$ cat src/rtl/multicycle_control_fsm_pkg.sv
// Shared encodings for the multi-cycle MIPS control sequencer: opcodes, functs,
// FSM states, PC source selects and the decoded instruction class.
package multicycle_control_fsm_pkg;

  localparam logic [5:0] OP_R_TYPE = 6'h00;
  localparam logic [5:0] OP_J      = 6'h02;
  localparam logic [5:0] OP_JAL    = 6'h03;
  localparam logic [5:0] OP_BEQ    = 6'h04;
  localparam logic [5:0] OP_BNE    = 6'h05;
  localparam logic [5:0] OP_LW     = 6'h23;
  localparam logic [5:0] OP_SW     = 6'h2B;
  localparam logic [5:0] FN_JR     = 6'h08;

  typedef enum logic [2:0] {
    S_FETCH  = 3'd0,
    S_DECODE = 3'd1,
    S_EXEC   = 3'd2,
    S_MEM    = 3'd3,
    S_WB     = 3'd4
  } state_t;

  localparam logic [1:0] PCSRC_SEQ    = 2'd0;
  localparam logic [1:0] PCSRC_BRANCH = 2'd1;
  localparam logic [1:0] PCSRC_JUMP   = 2'd2;
  localparam logic [1:0] PCSRC_REG    = 2'd3;

  typedef enum logic [3:0] {
    CL_ALU_R,
    CL_ALU_I,
    CL_LW,
    CL_SW,
    CL_BRANCH,
    CL_J,
    CL_JR,
    CL_JAL,
    CL_ILLEGAL
  } instr_class_t;

  // R-type functs the datapath implements (shifts, add/sub, logic, set-less-than).
  function automatic logic legal_r_funct(input logic [5:0] funct);
    case (funct)
      6'h00, 6'h02, 6'h03, 6'h04, 6'h06, 6'h07,
      6'h20, 6'h21, 6'h22, 6'h23, 6'h24, 6'h25, 6'h26, 6'h27,
      6'h2A, 6'h2B: legal_r_funct = 1'b1;
      default:      legal_r_funct = 1'b0;
    endcase
  endfunction

endpackage

$ cat src/rtl/multicycle_control_fsm_decode.sv
// Combinational instruction decode: opcode/funct -> instruction class and the
// ALU control fields (ALUOp, ALUSrc, I_format, Sftmd).
module multicycle_control_fsm_decode
  import multicycle_control_fsm_pkg::*;
(
  input  logic [5:0]   op,
  input  logic [5:0]   funct,
  output instr_class_t iclass,
  output logic [1:0]   alu_op,
  output logic         alu_src,
  output logic         i_format,
  output logic         sftmd,
  output logic         legal
);

  logic r_format;
  logic branch;

  always_comb begin
    r_format = (op == OP_R_TYPE);
    i_format = (op[5:3] == 3'b001);
    branch   = (op == OP_BEQ) || (op == OP_BNE);
    alu_op   = {r_format | i_format, branch};
    alu_src  = i_format | (op == OP_LW) | (op == OP_SW);
    sftmd    = r_format && (funct[5:3] == 3'b000);

    iclass = CL_ILLEGAL;
    if (r_format) begin
      if (funct == FN_JR)
        iclass = CL_JR;
      else if (legal_r_funct(funct))
        iclass = CL_ALU_R;
    end else if (i_format) begin
      iclass = CL_ALU_I;
    end else begin
      case (op)
        OP_LW:          iclass = CL_LW;
        OP_SW:          iclass = CL_SW;
        OP_BEQ, OP_BNE: iclass = CL_BRANCH;
        OP_J:           iclass = CL_J;
        OP_JAL:         iclass = CL_JAL;
        default:        iclass = CL_ILLEGAL;
      endcase
    end
    legal = (iclass != CL_ILLEGAL);
  end

endmodule

$ cat src/rtl/multicycle_control_fsm.sv
// Multi-cycle control sequencer: FETCH/DECODE/EXEC/MEM/WB with a timed
// req/ready memory handshake and per-state datapath enables.
module multicycle_control_fsm
  import multicycle_control_fsm_pkg::*;
#(
  parameter int unsigned MEM_TIMEOUT = 255,
  parameter int unsigned CNT_W       = 8
) (
  input  logic       clock,
  input  logic       reset,
  input  logic [5:0] Opcode,
  input  logic [5:0] Function_opcode,
  input  logic       Zero,
  input  logic       mem_ready,
  output logic       mem_req,
  output logic       MemWrite,
  output logic       IRWrite,
  output logic       PCWrite,
  output logic [1:0] PCSrc,
  output logic [1:0] ALUOp,
  output logic       ALUSrc,
  output logic       I_format,
  output logic       Sftmd,
  output logic       RegDST,
  output logic       MemtoReg,
  output logic       RegWrite,
  output logic       Jal,
  output logic       instr_done,
  output logic       illegal_op,
  output logic       bus_error,
  output logic [2:0] state
);

  state_t           state_q, state_d;
  logic [5:0]       op_q, funct_q;
  logic [CNT_W-1:0] cnt_q;

  logic [5:0]   dec_op, dec_funct;
  instr_class_t iclass;
  logic [1:0]   dec_alu_op;
  logic         dec_alu_src, dec_i_format, dec_sftmd, dec_legal;
  logic         mem_phase, timeout, alu_phase;

  // DECODE judges legality on the live IR; every later state sees only the latched copy.
  assign dec_op    = (state_q == S_DECODE) ? Opcode          : op_q;
  assign dec_funct = (state_q == S_DECODE) ? Function_opcode : funct_q;

  multicycle_control_fsm_decode u_decode (
    .op       (dec_op),
    .funct    (dec_funct),
    .iclass   (iclass),
    .alu_op   (dec_alu_op),
    .alu_src  (dec_alu_src),
    .i_format (dec_i_format),
    .sftmd    (dec_sftmd),
    .legal    (dec_legal)
  );

  // A ready in the expiry cycle still completes the access.
  assign mem_phase = (state_q == S_FETCH) || (state_q == S_MEM);
  assign timeout   = mem_phase && !mem_ready && (MEM_TIMEOUT != 0) &&
                     (cnt_q == CNT_W'(MEM_TIMEOUT));
  assign alu_phase = (state_q == S_EXEC) || (state_q == S_MEM) || (state_q == S_WB);
  assign state     = reset ? 3'd0 : state_q;

  always_comb begin
    state_d    = state_q;
    mem_req    = 1'b0;
    MemWrite   = 1'b0;
    IRWrite    = 1'b0;
    PCWrite    = 1'b0;
    PCSrc      = PCSRC_SEQ;
    RegDST     = 1'b0;
    MemtoReg   = 1'b0;
    RegWrite   = 1'b0;
    Jal        = 1'b0;
    instr_done = 1'b0;
    illegal_op = 1'b0;
    bus_error  = 1'b0;
    ALUOp      = alu_phase ? dec_alu_op   : 2'b00;
    ALUSrc     = alu_phase && dec_alu_src;
    I_format   = alu_phase && dec_i_format;
    Sftmd      = alu_phase && dec_sftmd;

    case (state_q)
      S_FETCH: begin
        if (timeout) begin
          bus_error = 1'b1;
        end else begin
          mem_req = 1'b1;
          if (mem_ready) begin
            IRWrite = 1'b1;
            PCWrite = 1'b1;
            state_d = S_DECODE;
          end
        end
      end
      S_DECODE: begin
        if (!dec_legal) begin
          illegal_op = 1'b1;
          instr_done = 1'b1;
          state_d    = S_FETCH;
        end else begin
          state_d = S_EXEC;
        end
      end
      S_EXEC: begin
        case (iclass)
          CL_BRANCH: begin
            PCWrite    = Zero ^ (op_q == OP_BNE);
            PCSrc      = PCSRC_BRANCH;
            instr_done = 1'b1;
            state_d    = S_FETCH;
          end
          CL_J, CL_JR: begin
            PCWrite    = 1'b1;
            PCSrc      = (iclass == CL_JR) ? PCSRC_REG : PCSRC_JUMP;
            instr_done = 1'b1;
            state_d    = S_FETCH;
          end
          CL_JAL: begin
            PCWrite = 1'b1;
            PCSrc   = PCSRC_JUMP;
            state_d = S_WB;
          end
          CL_LW, CL_SW:       state_d = S_MEM;
          CL_ALU_R, CL_ALU_I: state_d = S_WB;
          default:            state_d = S_FETCH;
        endcase
      end
      S_MEM: begin
        if (timeout) begin
          bus_error = 1'b1;
          state_d   = S_FETCH;
        end else begin
          mem_req  = 1'b1;
          MemWrite = (iclass == CL_SW);
          if (mem_ready) begin
            instr_done = (iclass == CL_SW);
            state_d    = (iclass == CL_SW) ? S_FETCH : S_WB;
          end
        end
      end
      S_WB: begin
        RegWrite   = 1'b1;
        instr_done = 1'b1;
        RegDST     = (iclass == CL_ALU_R);
        MemtoReg   = (iclass == CL_LW);
        Jal        = (iclass == CL_JAL);
        state_d    = S_FETCH;
      end
      default: state_d = S_FETCH;
    endcase

    // Reset silences everything, including the edge that aborts an instruction.
    if (reset) begin
      mem_req    = 1'b0;
      MemWrite   = 1'b0;
      IRWrite    = 1'b0;
      PCWrite    = 1'b0;
      PCSrc      = PCSRC_SEQ;
      RegDST     = 1'b0;
      MemtoReg   = 1'b0;
      RegWrite   = 1'b0;
      Jal        = 1'b0;
      instr_done = 1'b0;
      illegal_op = 1'b0;
      bus_error  = 1'b0;
      ALUOp      = 2'b00;
      ALUSrc     = 1'b0;
      I_format   = 1'b0;
      Sftmd      = 1'b0;
    end
  end

  always_ff @(posedge clock) begin
    if (reset) begin
      state_q <= S_FETCH;
      op_q    <= '0;
      funct_q <= '0;
      cnt_q   <= '0;
    end else begin
      state_q <= state_d;
      if (state_q == S_DECODE) begin
        op_q    <= Opcode;
        funct_q <= Function_opcode;
      end
      if (timeout || (state_d != state_q))
        cnt_q <= '0;
      else if (mem_req && !mem_ready)
        cnt_q <= cnt_q + CNT_W'(1);
    end
  end

endmodule

$ cat config.mk
export PLATFORM = asap7
export DESIGN_NAME = multicycle_control_fsm
export DESIGN_NICKNAME = d
export VERILOG_FILES = /design/src/rtl/multicycle_control_fsm_pkg.sv /design/src/rtl/multicycle_control_fsm_decode.sv /design/src/rtl/multicycle_control_fsm.sv
export SDC_FILE = /design/constraint.sdc
export NUM_CORES = 1
export LEC_CHECK = 0
export BUFFER_PORTS_ARGS = -buffer_cell BUFx4_ASAP7_75t_R
export CAP_MARGIN = 20
export CORE_ASPECT_RATIO = 0.5
export CORE_MARGIN = 2
export CORE_UTILIZATION = 55
export CORNER = BC
export DETAILED_ROUTE_END_ITERATION = 12
export MAX_ROUTING_LAYER = M5
export PLACE_DENSITY = 0.81
export SYNTH_ARGS = -nofsm -noshare
export SYNTH_HDL_FRONTEND = slang
export SYNTH_HIERARCHICAL = 1
export SYNTH_MINIMUM_KEEP_SIZE = 0
export SYNTH_SLANG_ARGS = --single-unit
$ cat constraint.sdc
# times in ps, capacitances in fF
create_clock -name clock -period 470 [get_ports clock]
set_input_delay 47 -clock clock [delete_from_list [all_inputs] [get_ports clock]]
set_output_delay 47 -clock clock [all_outputs]
set_load 0.5 [all_outputs]
# Yosys cells after proc, flatten, opt, wreduce, memory -nomap -nowiden
# Memories as Yosys holds them, arrays and structs flattened.
# Index checks and enable logic that the tools add are counted.
[op_classes]
shift = 0
muxes = 59
n_addsub = 1
n_bitwise = 4
div_mod_pow = 0
reduce_logical = 25
multipliers = 0
order_cmp = 0
n_eq_ne = 23
[ops]
columns = ["cell", "n"]
rows = [
  ["1-bit two-way mux", 35],
  ["4-bit case mux with 5 select lines", 1],
  ["6-bit by 3-bit == test with 1-bit output, second input constant", 3],
  ["3-bit two-way mux", 6],
  ["4-bit by 3-bit == test with 1-bit output, second input constant", 4],
  ["4-bit two-way mux", 4],
  ["6-bit by 2-bit == test with 1-bit output, second input constant", 2],
  ["6-bit == test, second input constant", 2],
  ["6-bit two-way mux", 2],
  ["3-bit case mux with 4 select lines", 1],
  ["2-bit two-way mux", 5],
  ["2-bit OR reduction", 5],
  ["3-bit OR reduction", 3],
  ["8-bit by 1-bit adder with 8-bit output, second input constant", 1],
  ["4-bit by 2-bit == test with 1-bit output, second input constant", 2],
  ["8-bit == test, second input constant", 1],
  ["1-bit logical AND", 7],
  ["3-bit by 1-bit == test with 1-bit output, second input constant", 2],
  ["3-bit by 2-bit == test with 1-bit output, second input constant", 2],
  ["6-bit by 4-bit == test with 1-bit output, second input constant", 1],
  ["3-bit zero test", 2],
  ["6-bit zero test", 1],
  ["2-bit case mux with 3 select lines", 1],
  ["3-bit case mux with 2 select lines", 1],
  ["11 further kinds", 18],
]
[totals]
mem_count = 1
reg_bits = 23
ram_bits = 0
mem_bits_ro = 64
input_bits = 16
latchBits = 0
output_inout_bits = 21
wordCells = 117
[memory_table]
columns = ["name", "words", "width", "read_ports", "rd_clocked_by_memory_dff", "write_ports", "line", "text"]
rows = [
  ["(name not given)", 64, 1, 1, 0, 0, "multicycle_control_fsm_pkg.sv:41", "case (funct)"],
]

# Longest topological paths before layout
[depth]
ltp_word = 16
ltp_mapped = 16
depth_no_buf = 13

# Cells and area by module
# Netlist, hierarchy kept.
[by_module_without_submodules]
columns = ["module", "instances", "seq_area_each_um2", "cells_per_inst", "area_per_inst_um2"]
rows = [
  ["multicycle_control_fsm", 1, 6.707, 163, 19.187],
  ["multicycle_control_fsm_decode", 1, 0.000, 41, 3.805],
]

# Least setup slack after synthesis
# OpenSTA, ideal clock, no wires.
[synth_path]
kind = "flip-flop to output port"
start = "reg state_q[0]"
end = "out instr_done"
path_slack_ps = 109.3
required_time_ps = 423.0
t_arrival_ps = 313.7
stages_incl_launch_ff = 17
path_buffers = 3
cell_sequence = "DFFHQNx1 BUFx4f INVx2 AND3x1 BUFx3 NOR2x1 AO21x1 INVx1 NOR2x1 AND4x2 OA21x2 BUFx2 NAND2x1 AND5x1 OAI21x1 OA211x2 NOR2x1"
[synth_between]
elab_cells_between_ends = 40
classes_between = "eq/ne: 17; mux: 15; reduce/logical: 7; memory: 1"
[synth_lines]
columns = ["element", "line", "text"]
rows = [
  ["start: declaration", "multicycle_control_fsm.sv:34", "state_t state_q, state_d;"],
  ["start signal: assignment", "multicycle_control_fsm.sv:183", "state_q <= state_d;"],
  ["3-bit by 1-bit == test with 1-bit output *", "multicycle_control_fsm.sv:45", "assign dec_op = (state_q == S_DECODE) ? Opcode : op_q;"],
  ["6-bit two-way mux *", "n/a", ""],
  ["named net dec_op[1]", "multicycle_control_fsm.sv:38", "logic [5:0] dec_op, dec_funct;"],
  ["6-bit by 3-bit == test with 1-bit output", "multicycle_control_fsm_decode.sv:36", "case (op)"],
  ["2-bit OR reduction", "multicycle_control_fsm_decode.sv:36", ""],
  ["4-bit case mux with 5 select lines", "multicycle_control_fsm_decode.sv:36", ""],
  ["4-bit two-way mux", "multicycle_control_fsm_decode.sv:33", "end else if (i_format) begin"],
  ["4-bit two-way mux *", "multicycle_control_fsm_decode.sv:28", "if (r_format) begin"],
  ["named net iclass[0]", "multicycle_control_fsm.sv:39", "instr_class_t iclass;"],
  ["4-bit by 3-bit == test with 1-bit output or 4-bit by 2-bit == test with 1-bit output (tied branches)", "multicycle_control_fsm.sv:108, multicycle_control_fsm.sv:139", ""],
  ["3-bit OR reduction (no source line) or 1-bit two-way mux (tied branches)", "n/a", ""],
  ["1-bit two-way mux (on tied branches)", "multicycle_control_fsm.sv:108, multicycle_control_fsm.sv:132", ""],
  ["1-bit case mux with 4 select lines *", "multicycle_control_fsm.sv:85", "case (state_q)"],
  ["1-bit two-way mux *", "multicycle_control_fsm.sv:156", "if (reset) begin"],
  ["end: declaration", "multicycle_control_fsm.sv:28", "output logic instr_done,"],
]
# Mark *: on every way through the listed nets, which the timed path passes. The rest lies on a longest branch. The select of a mux whose other input is x is not followed.

# Worst setup path in the final report
[layout_path]
start = "reg state_q[2]"
end = "out instr_done"
# Same word-level chain as after synthesis.

==> run summary <==
first drt pass iteration count: 4
CP max FO: 22
Rel. slew slack: 72.03%
Max Freq: 2297 MHz
Antenna Cells: 0
Req. time, crit path: 423 ps
sequential-to-total area share from yosys stat: 29.17%
share of layout cells above drive strength 1: 42.02%
worst slew pin tran: 89.50 ps
Core ar.: 39.19 um2
switching share of power: 33.72%
Hold Path End: state_q[0]
final std cells w/o fill: 270
Ys Warns: 33
post-detail-place hpwl: 392.4 um
Period minus WS final: 435.4 ps
gr usage total: 6.749%
leakage power: 19.36 nW
synthesized instance count: 204
Flop pwr share: 41.7%
syn nets: 220
Nets: 255
max cap viols: 0
pwr dens: 7058 mW/mm2
grt ovf: 0
Mapped Area: 22.99 um2
crit path launch: state_q[2]
Rows: 16
outcome: completed
Synth area leader: DFFHQNx1
simple-gate share of the synthesized area: 44.39%
Final TNS setup: 0 ps
top_reg_cell synth: DFFHQNx1
r2r endpoint: state_q[2]
Detail Route Antenna Nets: 0
Post-Place Cells: 266
library cells used by synthesis: 35
CTS tree: done
DR WL M4: 41 um
Arr. time, crit path: 388 ps
Adder-Cell Fraction of Synth Area: 0%
FF-to-FF setup slack: 134 ps
Int Pwr: 128.4 uW
Clk Latency, worst-skew pair: 37 ps
area delta synth->final: 19.40%
#FFs+latches synth: 23
initial core utilization: 58.67%
H-tree lvl count: 1
compound-cell area share of the yosys netlist: 16.80%
number of vias per cell: 6.719
Setup-failing EPs final: 0
WL M2: 187 um
# DRC: 0
crit path kind: reg2out
startpoint types: register
CTS clk-pin slew, worst paths: 29 ps
Hold WC Path Type: in2reg
start point of the worst hold path: reset
Final GP Congestion: 0.6368
most frequent cells in the layout: BUFx4, AND2x2, DFFHQNx1, INVx1, NOR2x1
TritonCTS buffer count: 3
IO Pins: 37
largest net degree at the start of global routing: 23
Fin Clk Skew: 3.186 ps
Fin Hold WS: 27.40 ps
NetSw: 65.33 uW
first-pass GRT wire length: 787 um
DR vias: 1,814
die height: 8.572 um
# fillers: 221
synthesized area per cell: 0.1127 um2
fin crit share: 92.64%
worst r2r path cells: 12
Wirelength per Cell: 1.756 um
Hold Vio Cnt, Final: 0
top post-synthesis cells by area: DFFHQNx1, AND2x2, NOR2x1, AO21x1, AND3x1
most common cell after layout, fill and taps aside: BUFx4
CP endpoint kind: output port
worst r2r src: state_q[2]
XOR/XNOR share of the synthesized area: 2.093%
clk buf depth: 2
main combinational cell family by area after synthesis: simple AND/OR/NAND/NOR gates
Slew Viols, Final: 0
post-synth top area share: 29.17%
Buffers on Ports: 36
M3 WL: 225 um
clk sink count: 23
Peak supply drop: 2.172 mV
logic gate share of total power: 40.7%
Die W: 13.14 um
Hold Path Cell Cnt: 2
RSZ-0062 raised after global routing: no
Die ar.: 112.7 um2
Clk pwr share: 17.7%
ys async rst share: 0%
Detailed Route WL: 474 um
clock root buffer master: BUFx2
vias in the first global route: 1,743
1st-iter DRT viols: 44
power groups by stage:
stage	clock [mW]	combinational, mW	sequential, mW
detailed placement	0	0.0786	0.0837
finish	0.0342	0.0788	0.0807
global route	0.0370	0.0821	0.0810
floorplan	0	0.0664	0.0831
CTS	0.0351	0.0788	0.0807
global placement	0	0.0777	0.0836
cell type report:
cell class / count / area, um2 / share of cell area, %
multi-input combinational: 149 / 14.57 / 53.05
tap: 32 / 0.9331 / 3.399
clock buffer: 4 / 0.2916 / 1.062
sequential: 23 / 6.707 / 24.43
timing repair buffer: 39 / 3.937 / 14.34
inverter: 23 / 1.021 / 3.717
metal layers:
metal  global-route usage, %  vias to the layer above  share of wire (%)
M1                         -                      750                  -
M2                     10.81                      945                 39
M3                     10.48                       92                 47
M4                     2.410                       27                8.6
M5                     1.401                        0                4.0
M6                         -                        0                  0
M7                         -                        -                  0
sequential cells by signal, indices dropped and copies added (netlist names):
register,count
funct_q,6
cnt_q,8
state_q,3
op_q,6
worst max-delay path by stage:
| stage | end | slack (ps) |
|---|---|---|
| after global routing | instr_done | 22 |
| after floorplan | instr_done | 109 |
| after global placement | instr_done | 61 |
| after detailed placement | instr_done | 57 |
| final | instr_done | 35 |
| after CTS | instr_done | 14 |
per-stage QoR:
step	setup WS (ps)	utilization [%]	power [mW]	instance area, um2
after floorplan	109.3	-	0.1495	22.99
after global placement	60.98	69.27	0.1613	27.15
after detailed placement	57.26	69.27	0.1622	27.15
after CTS	13.52	70.01	0.1946	27.44
after global routing	22.02	70.05	0.2001	27.45
final	34.60	70.05	0.1938	27.45
critical path: stages (launching register included):
cell and delay, ps:
DFFHQNx1 59, AND3x2 55, NOR2x1 14, AO21x1 29, OR3x2 35, NOR2x2 12, AND4x1 26, AO21x2 20
AND5x1 32, OAI21x1 7, OA211x2 28, NOR2x1 7, BUFx4 18
cell families (layout without fill, tap and decap cells):
group                     count (synthesis)  after routing
and+or+nand+nor                         109            109
xor gates and xnor gates                  3              3
DFF                                      23             23
AOI/OAI and AO/OA                        37             37
buffers and inverters                    32             66
what timing repair did:
action / CTS / global route
gates resized for setup: 0 / 1
setup endpoints to repair: 0 / 2
hold buffers: 0 / 0
setup buffers: 0 / 0
cell usage after synthesis, types with 2 or more instances:
library cell and number:
AND2x2 30, AND3x1 12, AND4x1 3, AND5x1 4, AO21x1 20, AO21x2 3, AOI21x1 2, BUFx2 7
DFFHQNx1 23, INVx1 22, NAND2x1 10, NOR2x1 22, OA21x2 3, OAI21x1 4, OR2x2 5, OR2x4 3
OR3x1 5, OR3x2 2, OR4x1 7, XOR2x2 2
Note: power is estimated with default switching activity, not from simulation.
